File: src/rtl/fmc_slave_bridge_if.sv
// Signal bundle between the ARM FMC pads / register bank and the bridge.
// The bridge uses the slave view; the pad/bank side uses the master view.
`timescale 1ns/1ps
interface fmc_slave_bridge_if #(
    parameter int ADDR_W = 12,
    parameter int DATA_W = 8
);
    logic              arm_ncs;
    logic              arm_nwe;
    logic              arm_noe;
    logic [ADDR_W-1:0] arm_addr;
    logic [DATA_W-1:0] arm_din;
    logic [DATA_W-1:0] arm_dout;
    logic              arm_doe;
    logic              wr_en;
    logic [ADDR_W-1:0] wr_addr;
    logic [DATA_W-1:0] wr_data;
    logic              rd_req;
    logic [ADDR_W-1:0] rd_addr;
    logic [DATA_W-1:0] rd_data;
    logic              busy;

    modport slave (
        input  arm_ncs, arm_nwe, arm_noe, arm_addr, arm_din, rd_data,
        output arm_dout, arm_doe, wr_en, wr_addr, wr_data, rd_req, rd_addr, busy
    );

    modport master (
        output arm_ncs, arm_nwe, arm_noe, arm_addr, arm_din, rd_data,
        input  arm_dout, arm_doe, wr_en, wr_addr, wr_data, rd_req, rd_addr, busy
    );
endinterface

File: src/rtl/fmc_slave_bridge.sv
// ARM asynchronous FMC responder: synchronises the bus, turns writes into
// one-cycle register strobes and reads into bank requests driven back to the pad.
`timescale 1ns/1ps
module fmc_slave_bridge #(
    parameter int ADDR_W      = 12,
    parameter int DATA_W      = 8,
    parameter int SYNC_STAGES = 2,
    parameter int RD_LATENCY  = 1
) (
    input  logic clk,
    input  logic rst,
    fmc_slave_bridge_if.slave bus
);
    localparam int CNT_W = 3;

    typedef enum logic [2:0] {
        IDLE, WR_ACT, RD_REQ, RD_WAIT, RD_DRIVE, WAIT_CS
    } state_e;

    // Strobes, address and data share the same depth so they stay aligned.
    logic [SYNC_STAGES-1:0]             ncs_sync_q, nwe_sync_q, noe_sync_q;
    logic [SYNC_STAGES-1:0][ADDR_W-1:0] addr_sync_q;
    logic [SYNC_STAGES-1:0][DATA_W-1:0] din_sync_q;

    logic              s_ncs, s_nwe, s_noe;
    logic [ADDR_W-1:0] s_addr;
    logic [DATA_W-1:0] s_din;

    assign s_ncs  = ncs_sync_q[SYNC_STAGES-1];
    assign s_nwe  = nwe_sync_q[SYNC_STAGES-1];
    assign s_noe  = noe_sync_q[SYNC_STAGES-1];
    assign s_addr = addr_sync_q[SYNC_STAGES-1];
    assign s_din  = din_sync_q[SYNC_STAGES-1];

    state_e            state_q, state_d;
    logic [ADDR_W-1:0] wr_addr_q, wr_addr_d;
    logic [DATA_W-1:0] wr_data_q, wr_data_d;
    logic              wr_pend_q, wr_pend_d;
    logic              wr_en_q, wr_en_d;
    logic              rd_req_q, rd_req_d;
    logic [ADDR_W-1:0] rd_addr_q, rd_addr_d;
    logic [CNT_W-1:0]  cnt_q, cnt_d;
    logic [DATA_W-1:0] dout_q, dout_d;
    logic              doe_q, doe_d;

    always_comb begin
        state_d   = state_q;
        wr_addr_d = wr_addr_q;
        wr_data_d = wr_data_q;
        wr_pend_d = 1'b0;
        wr_en_d   = wr_pend_q;
        rd_req_d  = 1'b0;
        rd_addr_d = rd_addr_q;
        cnt_d     = cnt_q;
        dout_d    = dout_q;
        doe_d     = doe_q;
        case (state_q)
            IDLE: begin
                if (!s_ncs && !s_nwe) begin
                    state_d   = WR_ACT;
                    wr_addr_d = s_addr;
                    wr_data_d = s_din;
                end else if (!s_ncs && !s_noe) begin
                    state_d   = RD_REQ;
                    rd_req_d  = 1'b1;
                    rd_addr_d = s_addr;
                end
            end
            WR_ACT: begin
                // Keep sampling while nWE is low; the sample that sees nWE high is past the edge.
                if (s_ncs) begin
                    state_d = IDLE;
                end else if (s_nwe) begin
                    state_d   = WAIT_CS;
                    wr_pend_d = 1'b1;
                end else begin
                    wr_addr_d = s_addr;
                    wr_data_d = s_din;
                end
            end
            RD_REQ: begin
                if (s_ncs || s_noe) begin
                    state_d = WAIT_CS;
                end else begin
                    state_d = RD_WAIT;
                    cnt_d   = CNT_W'(1);
                end
            end
            RD_WAIT: begin
                if (s_ncs || s_noe) begin
                    state_d = WAIT_CS;
                end else if (cnt_q == CNT_W'(RD_LATENCY)) begin
                    state_d = RD_DRIVE;
                    dout_d  = bus.rd_data;
                    doe_d   = 1'b1;
                end else begin
                    cnt_d = cnt_q + CNT_W'(1);
                end
            end
            RD_DRIVE: begin
                if (s_ncs || s_noe) begin
                    state_d = WAIT_CS;
                    doe_d   = 1'b0;
                end
            end
            WAIT_CS: begin
                if (s_ncs) state_d = IDLE;
            end
            default: state_d = IDLE;
        endcase
    end

    always_ff @(posedge clk or posedge rst) begin
        if (rst) begin
            ncs_sync_q  <= '1;
            nwe_sync_q  <= '1;
            noe_sync_q  <= '1;
            addr_sync_q <= '0;
            din_sync_q  <= '0;
            state_q     <= IDLE;
            wr_addr_q   <= '0;
            wr_data_q   <= '0;
            wr_pend_q   <= 1'b0;
            wr_en_q     <= 1'b0;
            rd_req_q    <= 1'b0;
            rd_addr_q   <= '0;
            cnt_q       <= '0;
            dout_q      <= '0;
            doe_q       <= 1'b0;
        end else begin
            ncs_sync_q  <= {ncs_sync_q[SYNC_STAGES-2:0], bus.arm_ncs};
            nwe_sync_q  <= {nwe_sync_q[SYNC_STAGES-2:0], bus.arm_nwe};
            noe_sync_q  <= {noe_sync_q[SYNC_STAGES-2:0], bus.arm_noe};
            addr_sync_q <= {addr_sync_q[SYNC_STAGES-2:0], bus.arm_addr};
            din_sync_q  <= {din_sync_q[SYNC_STAGES-2:0], bus.arm_din};
            state_q     <= state_d;
            wr_addr_q   <= wr_addr_d;
            wr_data_q   <= wr_data_d;
            wr_pend_q   <= wr_pend_d;
            wr_en_q     <= wr_en_d;
            rd_req_q    <= rd_req_d;
            rd_addr_q   <= rd_addr_d;
            cnt_q       <= cnt_d;
            dout_q      <= dout_d;
            doe_q       <= doe_d;
        end
    end

    assign bus.wr_en    = wr_en_q;
    assign bus.wr_addr  = wr_addr_q;
    assign bus.wr_data  = wr_data_q;
    assign bus.rd_req   = rd_req_q;
    assign bus.rd_addr  = rd_addr_q;
    assign bus.arm_dout = dout_q;
    assign bus.arm_doe  = doe_q;
    assign bus.busy     = (state_q != IDLE);
endmodule

File: src/flat_wrapper.sv
// flat-port wrapper written by rule: the top's interface ports become plain ports
module fmc_slave_bridge_flat 
#(
    parameter int ADDR_W      = 12,
    parameter int DATA_W      = 8,
    parameter int SYNC_STAGES = 2,
    parameter int RD_LATENCY  = 1
)
  (clk, rst, bus_arm_ncs, bus_arm_nwe, bus_arm_noe, bus_arm_addr, bus_arm_din, bus_rd_data, bus_arm_dout, bus_arm_doe, bus_wr_en, bus_wr_addr, bus_wr_data, bus_rd_req, bus_rd_addr, bus_busy);
  fmc_slave_bridge_if #(.ADDR_W(ADDR_W), .DATA_W(DATA_W)) bus_i ();
  input  logic clk;
  input  logic rst;
  input wire logic [$bits(bus_i.arm_ncs)-1:0] bus_arm_ncs;
  input wire logic [$bits(bus_i.arm_nwe)-1:0] bus_arm_nwe;
  input wire logic [$bits(bus_i.arm_noe)-1:0] bus_arm_noe;
  input wire logic [$bits(bus_i.arm_addr)-1:0] bus_arm_addr;
  input wire logic [$bits(bus_i.arm_din)-1:0] bus_arm_din;
  input wire logic [$bits(bus_i.rd_data)-1:0] bus_rd_data;
  output wire logic [$bits(bus_i.arm_dout)-1:0] bus_arm_dout;
  output wire logic [$bits(bus_i.arm_doe)-1:0] bus_arm_doe;
  output wire logic [$bits(bus_i.wr_en)-1:0] bus_wr_en;
  output wire logic [$bits(bus_i.wr_addr)-1:0] bus_wr_addr;
  output wire logic [$bits(bus_i.wr_data)-1:0] bus_wr_data;
  output wire logic [$bits(bus_i.rd_req)-1:0] bus_rd_req;
  output wire logic [$bits(bus_i.rd_addr)-1:0] bus_rd_addr;
  output wire logic [$bits(bus_i.busy)-1:0] bus_busy;
  assign bus_i.arm_ncs = bus_arm_ncs;
  assign bus_i.arm_nwe = bus_arm_nwe;
  assign bus_i.arm_noe = bus_arm_noe;
  assign bus_i.arm_addr = bus_arm_addr;
  assign bus_i.arm_din = bus_arm_din;
  assign bus_i.rd_data = bus_rd_data;
  assign bus_arm_dout = bus_i.arm_dout;
  assign bus_arm_doe = bus_i.arm_doe;
  assign bus_wr_en = bus_i.wr_en;
  assign bus_wr_addr = bus_i.wr_addr;
  assign bus_wr_data = bus_i.wr_data;
  assign bus_rd_req = bus_i.rd_req;
  assign bus_rd_addr = bus_i.rd_addr;
  assign bus_busy = bus_i.busy;
  fmc_slave_bridge #(.ADDR_W(ADDR_W), .DATA_W(DATA_W), .SYNC_STAGES(SYNC_STAGES), .RD_LATENCY(RD_LATENCY)) u_core (.clk(clk), .rst(rst), .bus(bus_i));
endmodule
File: config.mk
export PLATFORM = ihp-sg13g2
export DESIGN_NAME = fmc_slave_bridge_flat
export DESIGN_NICKNAME = d
export VERILOG_FILES = /design/src/rtl/fmc_slave_bridge_if.sv /design/src/rtl/fmc_slave_bridge.sv /design/src/flat_wrapper.sv
export SDC_FILE = /design/constraint.sdc
export NUM_CORES = 1
export LEC_CHECK = 0
export BUFFER_PORTS_ARGS = -buffer_cell sg13g2_buf_2
export CAP_MARGIN = 25
export CELL_PAD_IN_SITES_DETAIL_PLACEMENT = 0
export CELL_PAD_IN_SITES_GLOBAL_PLACEMENT = 1
export CORE_MARGIN = 35
export CORE_UTILIZATION = 49
export CTS_CLUSTER_SIZE = 5
export DETAILED_ROUTE_END_ITERATION = 6
export HOLD_SLACK_MARGIN = 0.12
export PLACE_DENSITY_LB_ADDON = 0.1
export SETUP_SLACK_MARGIN = 0.15
export SYNTH_ARGS = -nofsm -noshare
export SYNTH_HDL_FRONTEND = slang
export SYNTH_SLANG_ARGS = --single-unit
File: constraint.sdc
create_clock -name clk -period 3.35 [get_ports clk]
set_clock_uncertainty 0.15 [all_clocks]
set_input_delay 0.1675 -clock clk [delete_from_list [all_inputs] [get_ports clk]]
set_output_delay 0.1675 -clock clk [all_outputs]
set_load 0.1 [all_outputs]
**Yosys cells after proc, flatten, opt, wreduce, memory -nomap -nowiden**

Cells that the tools add are included.

- Add/sub/neg operators: 1
- Equality and inequality tests: 18
- Mux-type cells: 32
- Bitwise logic cells: 2
- Reductions and logical operators: 17

Operators with widths:

| operator | count |
|---|---|
| 12-bit 2-to-1 mux | 3 |
| 3-bit 2-to-1 mux | 12 |
| 8-bit 2-to-1 mux | 3 |
| 12-bit case mux with 2 select lines | 1 |
| 3-bit case mux with 6 select lines | 1 |
| 8-bit case mux with 2 select lines | 1 |
| 4-bit AND reduction | 3 |
| 2-bit != test (second input constant) | 5 |
| 1-bit 2-to-1 mux | 9 |
| 3-bit by 1-bit != test with 1-bit output (second input constant) | 3 |
| 2-bit by 1-bit != test with 1-bit output (second input constant) | 4 |
| 3-bit by 1-bit equality test with 1-bit output (second input constant) | 2 |
| 3-bit by 2-bit equality test with 1-bit output (second input constant) | 2 |
| 3-bit equality test (second input constant) | 2 |
| 3-bit case mux with 2 select lines | 1 |
| 3-bit AND reduction | 2 |
| 2-bit nonzero test | 3 |
| 5-bit AND reduction | 1 |
| 3-bit by 1-bit adder with 3-bit output (second input constant) | 1 |
| 1-bit logical NOT | 3 |
| 3-bit logical NOT | 1 |
| 3-bit nonzero test | 1 |
| 1-bit logical AND | 2 |
| 1-bit inverter | 2 |
| other kinds (2) | 2 |

- Flip-flop bits (word level): 96
- Input port bits: 33
- Output and inout port bits: 44
- Word-level logic and storage cells: 87

**Logic depth before layout (Yosys ltp)**

Gate-level depths: netlist of run 1.

- Depth after elaboration: 5
- Gate-level depth with buffers: 6
- Gate-level depth less buffers: 5

**Least setup slack after synthesis of run 1**

No wires, ideal clock.

- Kind: reg2reg
- Start point: register u_core.cnt_q[0]
- End point: register u_core.dout_q[0], in the netlist u_core.bus.arm_dout[0]
- Library setup time: 0.126 ns
- Arrival time: 0.838 ns
- Required time: 3.074 ns
- Setup slack: 2.236 ns
- Cell stages (with the launch flop): 6
- Path buffers: 1
- Clock period less this slack: 1.114 ns
- Path through: dfrbpq_1 nor2b_1 nor2b_2 nor2b_2 buf_8 mux2_1

- Word-level cells in the longest chain between the ends: 2

Ends and longest elaborated chain:

| element | line | source |
|---|---|---|
| start, declared | fmc_slave_bridge.sv:42 | `logic [CNT_W-1:0] cnt_q, cnt_d;` |
| start signal, assigned | fmc_slave_bridge.sv:143 | `cnt_q <= cnt_d;` |
| 3-bit by 1-bit equality test with 1-bit output | fmc_slave_bridge.sv:92 | `end else if (cnt_q == CNT_W'(RD_LATENCY)) begin` |
| 3-bit AND reduction (no line) | n/a |  |
| end signal, assigned | fmc_slave_bridge.sv:144 | `dout_q <= dout_d;` |
| end, declared | fmc_slave_bridge.sv:43 | `logic [DATA_W-1:0] dout_q, dout_d;` |

Every way passes these cells.
A chain may end at the register's enable or synchronous reset.

==> results list, run 1 <==
- After legalization and detailed placement, the total HPWL measured about 7900 um.
- Clock-pin transition on the worst setup and hold timing paths: around 30 ps
- Clock tree synthesis selected as its root buffer the cell buf_4.
* Worst hold path class: in2reg
* Count of buffers inserted at the top-level ports: 76
- Cell area after synthesis: 6162 um2
- Cell row count: 28
* Area of the die: between 30,000 and 40,000 um2
- The number of nets in the synthesized netlist is approximately 240.
- Launch point of the worst hold path: bus_arm_din[1]
* Area overhead of the layout relative to synthesis: 34.36%
- Summed over all cells, the static leakage comes to ~300 nW.
- Via count: roughly 2.0k
- The via count of the first global-routing pass is roughly 2.2k.
- In the layout the commonest cells are dfrbpq_1, buf_2, dlygate4sd3_1.
- Number of max-fanout violations in the final report: 1
- Data arrives at the worst endpoint at roughly 1500 ps.
* Count of routing violations after the opening detailed-route iteration: 59
- STA classifies the critical path startpoint as a primary input.
- From bottom edge to top edge, the die measures between 150 and 200 um.
* Quantity of gates resized following cts: 0
- Number of warnings issued by yosys: 1
- The initial antenna violation count is 0.
- Area of the core: ~12,000 um2
* GP Congestion: 0.5253
* Final setup violation count: 0
- Total DRC errors in the routed layout: 0
* Slew of the pin with the lowest slew margin: around 360 ps
- Clock sink count: 96
* Peak VDD IR: roughly 8.4 mV
* Maximum fanout along the worst path: 8
- Counting the fill cells in the layout gives about 480.
* Launch instance of the worst register-to-register path: u_core.state_q[2]
* Clock insertion delay at the later pin of the skew report: 330 ps
- TritonCTS built the clock tree.
* Classification of the worst setup path: in2async
* NumNets Final: approximately 410
* Sum of routed wire length over all layers: ~11,000 um
- Global-route total usage across every layer: 4.297%
- Worst Hold Path Cells: 2
- The initial utilization of the core area, before any placement, comes to 52.05%.
* CP Capture Type: async pin
- In the routed layout, each cell is associated on average with a via count of approximately 5.3.
* Number of buffers inserted during clock tree synthesis: 17
- Minimum setup slack in the final design: ~1800 ps
- After routing, the total negative slack on setup checks comes to 0 ps.
- In this run the remaining antenna-violating nets after routing total 0.
- After detailed routing, the average wire length per cell comes to between 20 and 30 um.
- A synthesized cell averages approximately 30 um2.
- At the worst endpoint, the required time is between 3000 and 4000 ps.
* Most common cell after layout, fill and taps aside: dfrbpq_1
- Based on the critical path, the design can be clocked at up to around 660 MHz.
- For this floorplan the total number of well-tap instances is 0.
- Max Cap Viol: 0
* Share of the cycle needed by the critical path after routing: 45.36%
- Counting I/O delays and the setup requirement, the final critical path takes around 1500 ps.
* Share of post-route cells with drive strength above 1: 25.59%
- The number of slew-limit violations in the final report came to 0.
- Relative slew margins: between 80% and 90%
- Grt ovf: 0
- The H-tree was split into 4 levels.
- Entering global routing, the biggest net connects 17 pins.
- DP Worst Slack: about 1800 ps
- Number of synthesized register bits: 96
- The final reports fail on fanout limit.
- Final hold violations: 0
- Areal power density over the cells: ~500 nW/um2
- Setup repair after global routing missed its margin: false
* Worst setup slack for register-to-register paths: between 1500 and 2000 ps
* Endpoint with the worst hold slack: u_core.din_sync_q[1]
- For the worst flop-to-flop path, the logic depth is 4.
- For this design the top-level I/O count stands at 77.
- Number of iterations in the first detailed-routing pass: 4
- Reg2reg end: u_core.bus.wr_addr[9]
* Outcome: finished, violations left
- Horizontal die dimension: 182.1 um
- After synthesis, flip-flops and latches occupy between 70% and 80% of the total area.
- Overall power: around 0.004 W
- Counting along the longest clock path gives a buffer depth of 2.
- Global-route wire length before repair: 15,600 um
- 0 antenna diodes ended up in the layout.
- Mapped Cells: ~210
- Cell variety after synth: 28
- In the synthesized netlist the dominant register cell turns out to be dfrbpq_1.
-- layout make-up --
cell class / count / area (um2) / share of cell area [%]
clock buffer: 17 / 391.9 / 4.734
inverter: 9 / 48.99 / 0.5917
multi-input combinational: 97 / 1265 / 15.28
sequential: 96 / 4703 / 56.80
timing repair buffer: 160 / 1871 / 22.59
-- metal layers --
| metal | vias up | GRT usage (%) | routed length, um |
|---|---|---|---|
| Metal1 | 1133 | - | - |
| Metal4 | 0 | 0 | 27 |
| Metal5 | - | 0 | 0 |
| Metal2 | 885 | 9.013 | 5072 |
| Metal3 | 2 | 8.214 | 5607 |
-- worst max-delay path by stage --
stage,from,end,slack (ps),cells after the start
global placement,u_core.state_q[2],u_core.bus.wr_addr[6],1890,4
CTS,rst,u_core.ncs_sync_q[1],1820,7
floorplan,rst,u_core.addr_sync_q[0],1170,1
global route,rst,u_core.ncs_sync_q[1],1740,7
finish,rst,u_core.state_q[2],1830,7
detailed placement,rst,u_core.cnt_q[1],1840,6
-- stage by stage --
| step | hold WS, ps | instance area [um2] | util [%] | std cells |
|---|---|---|---|---|
| 2_1_floorplan | 33.58 | 6162 | - | 211 |
| 3_3_place_gp | 34.11 | 6858 | 57.94 | 299 |
| 3_5_place_dp | 34.22 | 6858 | 57.94 | 299 |
| 4_1_cts | 126.9 | 8165 | 68.98 | 372 |
| 5_1_grt | 119.1 | 8279 | 69.94 | 379 |
| 6_report | 145.2 | 8279 | 69.94 | 379 |
-- power breakdown --
group          total (W)  switching, W  internal [W]
registers        0.00201     0.0000980       0.00191
clock network   0.000612      0.000252      0.000360
logic            0.00140       0.00104      0.000358
-- cells in the mapped netlist (2+ instances only) --
library cell  instances  area (um2)
nor2_1                9       65.32
nor2b_2               2       25.40
nand2_1               6       43.55
nand2b_1              3       27.22
mux2_1               41       743.9
nor2b_1               2       18.14
dfrbpq_1             96        4703
buf_4                 4       58.06
a21oi_1               6       54.43
buf_8                 3       70.76
inv_1                 9       48.99
o21ai_1              14       127.0
-- registers in the layout, indices dropped and copies added (netlist names), 8 cells and up --
| name | flops |
|---|---|
| u_core.din_sync_q | 8 |
| u_core.bus.wr_addr | 12 |
| u_core.bus.wr_data | 8 |
| u_core.addr_sync_q | 12 |
| u_core.s_addr | 12 |
| u_core.bus.rd_addr | 12 |
| u_core.s_din | 8 |
| u_core.bus.arm_dout | 8 |
-- kinds of logic after synthesis --
family / synth area share (%)
buf+inv: 3.151
mux: 12.07
simple gates: 4.888
compound gates: 3.562
flops: 76.33
-- timing repair --
item / 4_1_cts / 5_1_grt
setup endpoints to repair: 0 / 0
hold buffers: 56 / 7
setup buffers: 0 / 0
hold endpoints to repair: 57 / 7
-- critical path, cell delays in order --
cell and delay, ps:
dlygate4sd3_1 360, buf_2 70, inv_1 120, buf_1 220, buf_1 200, buf_1 200, buf_1 200
Note: power is estimated with default switching activity, not from simulation.
==> run 2: changes to the inputs <==
CORE_UTILIZATION = 45   (was 49)
clock period = 1.42 ns   (was 3.35 ns; I/O delays follow)
==> results list, run 2 (synthesis gave the netlist of run 1 again) <==
* Share of the cycle needed by the critical path after routing: 85.80%
* Cell row count: 30 (+7.1%)
- Count of buffers inserted at the top-level ports: 76 (unchanged)
- Endpoint with the worst hold slack: u_core.bus.arm_dout[1]
- Slew of the pin with the lowest slew margin: 232.4 ps (-127.8 ps)
- Net switching power of the design: 0.003297 W (+140%)
- The critical path goes through buf_1 -> and2_1 -> a221oi_1 -> nor2_1 -> nor2_1 -> mux2_1.
- The number of sinks on the clock net came to 96 (unchanged).
- Outcome: finished, violations left
* DP Worst Slack: 140.5 ps (-1704 ps)
- The worst hold path stage count is 3 (+1).
* I/O Pins: 77 (unchanged)
- The DRC violation count after routing came to 0 (unchanged).
- The floorplan core area came to 13,230 um2 (+12%).
- CP Capture Type: flip-flop
- Grt ovf: 0 (unchanged)
- Setup repair after global routing left no endpoint under its margin.
* Post-route ant nets: 0 (unchanged)
- Areal power density over the cells: 1098 nW/um2 (+130%)
- Highest Signal Layer: Metal4
* Worst hold slack: 144.6 ps (-0.6450 ps)
- The largest driver fanout on the critical path was 6 (-2).
- The fraction of layout instances using a drive strength above 1 was 27.03% (+1.4 points).
- Horizontal die dimension: 187.0 um (+2.7%)
- Launch point of the worst hold path: bus_rd_data[1]
- Leaving out fill and tap cells, the most frequent cell in the layout is dfrbpq_1.
- Vertical die dimension: 187.0 um (+2.7%)
* Final hold violations: 0 (unchanged)
* Accumulated negative setup slack: 0 ps (unchanged)
- The number of endpoints failing setup at the final stage was 0 (unchanged).
- The final setup slack of the worst path was 201.6 ps (-1629 ps).
* Global-route total usage across every layer: 4.292% (-0.0055 points)
- Clock root cell: buf_4
* Violated checks: fanout limit
* P_leak: 365.9 nW (+21%)
- Launch instance of the worst register-to-register path: u_core.ncs_sync_q[1]
- Initial Util: 46.58% (-5.5 points)
- Tapcells: 0 (unchanged)
* NumNets Final: 442 (+6.8%)
* Ratio of routed vias to standard cells: 5.219 (-2.1%)
- Number of iterations in the first detailed-routing pass: 4 (unchanged)
- The proportion of total power due to net switching came to 34.33% (-0.27 points).
* N_diodes: 0 (unchanged)
- The first-pass GRT wire length came to 16,080 um (+3.1%).
- Crit start category: flip-flop
- Number of cell instances on the worst register-to-register path: 6 (+2)
* Largest stage delay, worst path: 220 ps (-140 ps)
* Internal portion of total power: 0.006307 W (+140%)
- The worst register-to-register path ends at u_core.state_q[0].
- The wire length on Metal3 came to 5500 um (-1.9%).
- The total clock buffers created by CTS came to 17 (unchanged).
- The cell that appears most often on the critical path is nor2_1.
* Count of routing violations after the opening detailed-route iteration: 75 (+27%)
- The global placer's final weighted congestion came to 0.5568 (+6.0%).
- The register area came to 4707 um2 (about the same).
- Detail Route Metal4 WL: 55 um (+100%)
* Number of max-fanout violations in the final report: 1 (unchanged)
- Peak VDD IR: 10.57 mV (+25%)
- Clock power share: 15.1% (about the same)
- The logic depth of the worst path, buffers included was 6 (-1).
* Number of global-route vias before repair: 2,307 (+4.2%)
- Sum of net half-perimeters after detailed placement: 8034 um (+1.3%)
- Final max-slew violation count: 0 (unchanged)
- CTS tree: built
- In this design, the largest share of critical-path delay is due to simple AND/OR/NAND/NOR gates.
* Max Cap Viol: 0 (unchanged)
* Via count: 2,124 (+5.1%)
- Metal2 routed wirelength after detailed routing: 5503 um (+8.5%)
- CTS H-tree depth: 4 (unchanged)
* Fraction of power consumed by combinational cells: 35.5% (+0.7 points)
- The share of total power in sequential cells came to 49.4% (-0.6 points).
* Overall power: 0.009604 W (+140%)
- Fillers: 575 (+21%)
- The number of buffers and inverters on the critical path came to 1 (-6).
* Final cell utilization of the core: 66.12% (-3.8 points)
- The die footprint is 34,970 um2 (+5.4%).
* Number of antenna violations at the first check in global routing: 0 (unchanged)
- Classification of the worst setup path: reg2reg
* Period minus WS final: between 1000 and 1500 ps
- Routed length per placed instance: 27.17 um (-3.8%)
- The required time at the endpoint of the critical path came to 1480 ps (-1890 ps).
- The insertion delay to the later sink of the worst-skew pair came to 330 ps (about the same).
- Clock-pin transition on the worst setup and hold timing paths: 30 ps (about the same)
- FMAX: ~800 MHz
- Commonest cells after routing, fill and taps aside: dfrbpq_1, dlygate4sd3_1, buf_2
* Worst hold path class: in2reg
- The area used by multi-input combinational logic was 1268 um2 (+0.29%).
* Sum of routed wire length over all layers: 11,060 um (+3.3%)
- Pin count of the biggest net entering global routing: 17 (unchanged)
* Worst setup slack for register-to-register paths: 200 ps (-1680 ps)
- Compared with the post-synthesis result, the final layout area differs by 41.93%.
- The maximum clock insertion buffer count is 2 (unchanged).
* Cell with the largest stage delay on the worst path: dfrbpq_1
- The data arrival time at the worst-slack endpoint was 1280 ps (-260 ps).
- Relative slew margins: 90.73% (+5.1 points)
-- run 2: cell count changes in the layout (fill, tap and decap cells not counted), sizes merged --
cell         before  now
dlygate4sd3      63   82
buf             114  123
-- run 2: cell type report --
cell class | instances | share of cell area (%)
clock buffer | 17 | 4.481
inverter | 9 | 0.5809
multi-input combinational | 97 | 14.50
sequential | 96 | 53.82
timing repair buffer | 188 | 26.62
-- run 2: how the worst max path moves through the flow --
| stage | from | endpoint | slack (ps) |
|---|---|---|---|
| floorplan | rst | u_core.addr_sync_q[0] | 150 |
| finish | u_core.ncs_sync_q[1] | u_core.state_q[0] | 200 |
| global route | u_core.ncs_sync_q[1] | u_core.state_q[0] | 160 |
| CTS | u_core.state_q[2] | u_core.bus.wr_data[6] | 170 |
| global placement | u_core.state_q[0] | u_core.state_q[0] | 160 |
| detailed placement | u_core.cnt_q[0] | u_core.bus.arm_dout[0] | 140 |
-- run 2: what timing repair did --
item / CTS / global route
hold endpoints to repair: 79 / 3
endpoints found under the setup margin: 8 / 17
hold buffers: 79 / 3
setup buffers: 1 / 0
gates resized for setup: 5 / 5
-- run 2: power by group through the flow --
| stage | Combinational, W | Clock [W] | Sequential, W |
|---|---|---|---|
| floorplan | 0.000715 | 0 | 0.00661 |
| global placement | 0.00324 | 0 | 0.00478 |
| detailed placement | 0.00326 | 0 | 0.00478 |
| CTS | 0.00342 | 0.00148 | 0.00476 |
| global route | 0.00355 | 0.00159 | 0.00480 |
| finish | 0.00341 | 0.00145 | 0.00474 |
-- run 2: tightest hold or removal path, delay by kind of cell --
family	cells	cell delay, ps
buffers and inverters	2	410
multiplexers	1	80
-- run 2: per-layer routing --
| metal | global-route usage [%] | vias to the layer above |
|---|---|---|
| Metal1 | - | 1193 |
| Metal2 | 9.475 | 919 |
| Metal3 | 7.835 | 12 |
| Metal5 | 0 | - |
| Metal4 | 0 | 0 |
-- run 2: metrics by stage --
stage               cell area (um2)  cells
floorplan                      6164    211
global placement               6940    307
detailed placement             6940    307
CTS                            8666    404
global route                   8745    407
finish                         8745    407
==> run 3: changes to the inputs <==
CELL_PAD_IN_SITES_DETAIL_PLACEMENT = 2   (was 0)
CELL_PAD_IN_SITES_GLOBAL_PLACEMENT = 2   (was 1)
CORE_UTILIZATION = 39   (was 45)
MAX_ROUTING_LAYER = Metal4   (was default)
==> results list, run 3 (synthesis gave the netlist of run 1 again) <==
* Outcome: finished, violations left
- The final reports fail on fanout limit.
- The CTS clock-pin slew for the worst setup and hold paths is 40 ps (about the same).
* Register area: 4705 um2 (about the same)
* Count of routing violations after the opening detailed-route iteration: 88 (+17%)
- The count of endpoints failing hold in the final timing report is 0 (unchanged).
- Routed length per placed instance: 35.15 um (+29%)
- Global-route wire length before repair: 21,360 um (+33%)
- CP Capture Type: flip-flop
- The data arrival time at the worst-slack endpoint was 1290 ps (about the same).
- The number of search-and-repair iterations in the first detailed-routing pass was 4 (unchanged).
- Ratio of routed vias to standard cells: 5.623 (+7.7%)
* Relative slew margins: 90.56% (-0.17 points)
* Final max-slew violation count: 0 (unchanged)
- Buffer depth of the longest clock path: 2 (unchanged)
- The total clock buffers created by CTS is 17 (unchanged).
- Number of antenna violations at the first check in global routing: 0 (unchanged)
- The combinational cell fraction of total power came to 35.4% (about the same).
- CTS H-tree depth: 4 (unchanged)
* Vertical die dimension: 195.7 um (+4.6%)
- The largest voltage drop on the vdd net came to 21.02 mV (+99%).
* GP Congestion: 0.6720 (+21%)
- The maximum number of pins on one net before global-route repair is 17 (unchanged).
- Maximum fanout along the worst path: 6 (unchanged)
* Area of the multi-input gates: 1272 um2 (+0.29%)
- Part of the total power dissipated in sequential elements: 49.2% (-0.2 points)
* Number of max-fanout violations in the final report: 1 (unchanged)
- Overall power: 0.009715 W (+1.1%)
- The number of tap cells inserted was 0 (unchanged).
* Cell class contributing the biggest share of worst-path delay: simple AND/OR/NAND/NOR gates
* Clock root cell: buf_4
* Minimum setup slack in the final design: 197.7 ps (-3.863 ps)
- Total DRC errors in the routed layout: 0 (unchanged)
- Max Cap Viol: 0 (unchanged)
- Classification of the worst setup path: reg2reg
* FMAX: 818.2 MHz (-0.32%)
- The leakage power of the design was 477.3 nW (+30%).
* Period minus WS final: 1222 ps (+3.863 ps)
- Clock sink count: 96 (unchanged)
* Sum of routed wire length over all layers: 14,340 um (+30%)
- Clock power share: 15.3% (+0.2 points)
- The number of nets in the finished design came to 443 (+0.23%).
* Switching Fraction: 35.32% (+0.98 points)
* Area of the core: 15,150 um2 (+15%)
* CTS tree: built
- The worst setup path is launched from a flip-flop.
- Final setup violation count: 0 (unchanged)
- Cell row count: 32 (+6.7%)
* Fillers: 792 (+38%)
- The starting density of the core came to 40.66% (-5.9 points).
* Via count: 2,294 (+8.0%)
- The post-detailed-route count of antenna-violating nets was 0 (unchanged).
* Cells traversed along the worst timing path: buf_1 -> and2_1 -> a221oi_1 -> nor2_1 -> nor2_2 -> mux2_1
- The sum of net half-perimeters after detailed placement came to 9076 um (+13%).
- Setup repair after global routing missed its margin: true
* Global-route total usage across every layer: 6.934% (+2.6 points)
- Cell with the largest stage delay on the worst path: dfrbpq_1
* Horizontal die dimension: 195.7 um (+4.6%)
- Area overhead of the layout relative to synthesis: 41.43%
- Clock insertion delay at the later pin of the skew report: 330 ps (about the same)
* Largest stage delay, worst path: 200 ps (-20 ps)
- DP Worst Slack: 70.81 ps (-69.70 ps)
* I/O Pins: 77 (unchanged)
- The number of antenna repair diodes came to 0 (unchanged).
- The required time at the endpoint of the critical path is 1490 ps (about the same).
- The port buffer count is 76 (unchanged).
- The switching power was 0.003431 W (+4.0%).
- The power per cell area is 1115 nW/um2 (+1.5%).
- Accumulated negative setup slack: 0 ps (unchanged)
* Count of buffering cells on the critical path with inverters included: 1 (unchanged)
- The share of the cycle needed by the critical path after routing was 86.07% (+0.27 points).
* Grt ovf: 0 (unchanged)
- The total internal power came to 0.006283 W (-0.37%).
- Share of post-route cells with drive strength above 1: 27.21% (+0.18 points)
- The tightest min-delay check is of the in2reg type.
- The via count of the first global-routing pass came to 2,677 (+16%).
- Slew of the pin with the lowest slew margin: 236.7 ps (+4.317 ps)
- Leaving out fill and tap cells, the most frequent cell in the layout is dfrbpq_1.
- The die footprint is 38,300 um2 (+9.5%).
- The library cells used most frequently in the layout, excluding fill and tap cells, are dfrbpq_1, dlygate4sd3_1, buf_2.
run 3: area by class of cell:
type / instances / area share (%)
inverters: 9 / 0.5830
repair buffers: 189 / 26.34
clock buffers: 17 / 4.497
multi-input cells: 97 / 14.59
flip-flops and latches: 96 / 53.99
run 3: tightest hold or removal path: cells and delay by family:
| family | cells | cell delay (ps) |
|---|---|---|
| buffers and inverters | 2 | 410 |
| multiplexers | 1 | 80 |
run 3: power by group through the flow:
stage	clock network (W)	registers [W]	logic [W]
after global placement	0	0.00479	0.00327
after CTS	0.00152	0.00478	0.00345
final	0.00149	0.00478	0.00344
after detailed placement	0	0.00481	0.00329
after global routing	0.00163	0.00485	0.00362
after floorplan	0	0.00661	0.000715
run 3: path summary, 6_finish.rpt:
kind                                            from                endpoint  cells after the start  slack, ps
worst max-delay path            u_core.ncs_sync_q[1]       u_core.state_q[0]                      6        200
worst min-delay path                  bus_rd_data[1]  u_core.bus.arm_dout[1]                      3        150
worst max register to register  u_core.ncs_sync_q[1]       u_core.state_q[0]                      6        200
worst min register to register       u_core.cnt_q[1]         u_core.cnt_q[1]                      2        160
max in group asynchronous                        rst  u_core.bus.arm_dout[2]                      5        360
min in group asynchronous                        rst        u_core.s_addr[9]                      4        370
run 3: layer usage:
| metal | vias up | wire (um) | track usage [%] |
|---|---|---|---|
| Metal5 | - | 0 | - |
| Metal4 | 0 | 18 | 0 |
| Metal3 | 4 | 6515 | 8.182 |
| Metal2 | 1087 | 7806 | 12.30 |
| Metal1 | 1203 | - | - |
run 3: per-stage QoR:
step / instances / hold WS, ps / util, % / area, um2
final: 408 / 145.5 / 57.51 / 8715
after floorplan: 211 / -46.77 / - / 6164
after detailed placement: 306 / 12.80 / 45.74 / 6931
after global placement: 306 / 12.23 / 45.74 / 6931
after CTS: 404 / 131.1 / 57.14 / 8658
after global routing: 408 / 129.2 / 57.51 / 8715
run 3: timing repair:
action | 4_1_cts | 5_1_grt
endpoints found under the hold margin | 80 | 1
setup endpoints to repair | 13 | 31
gates resized for setup | 2 | 3
hold buffers | 79 | 1
setup buffers | 2 | 3
pin swaps | 1 | 1
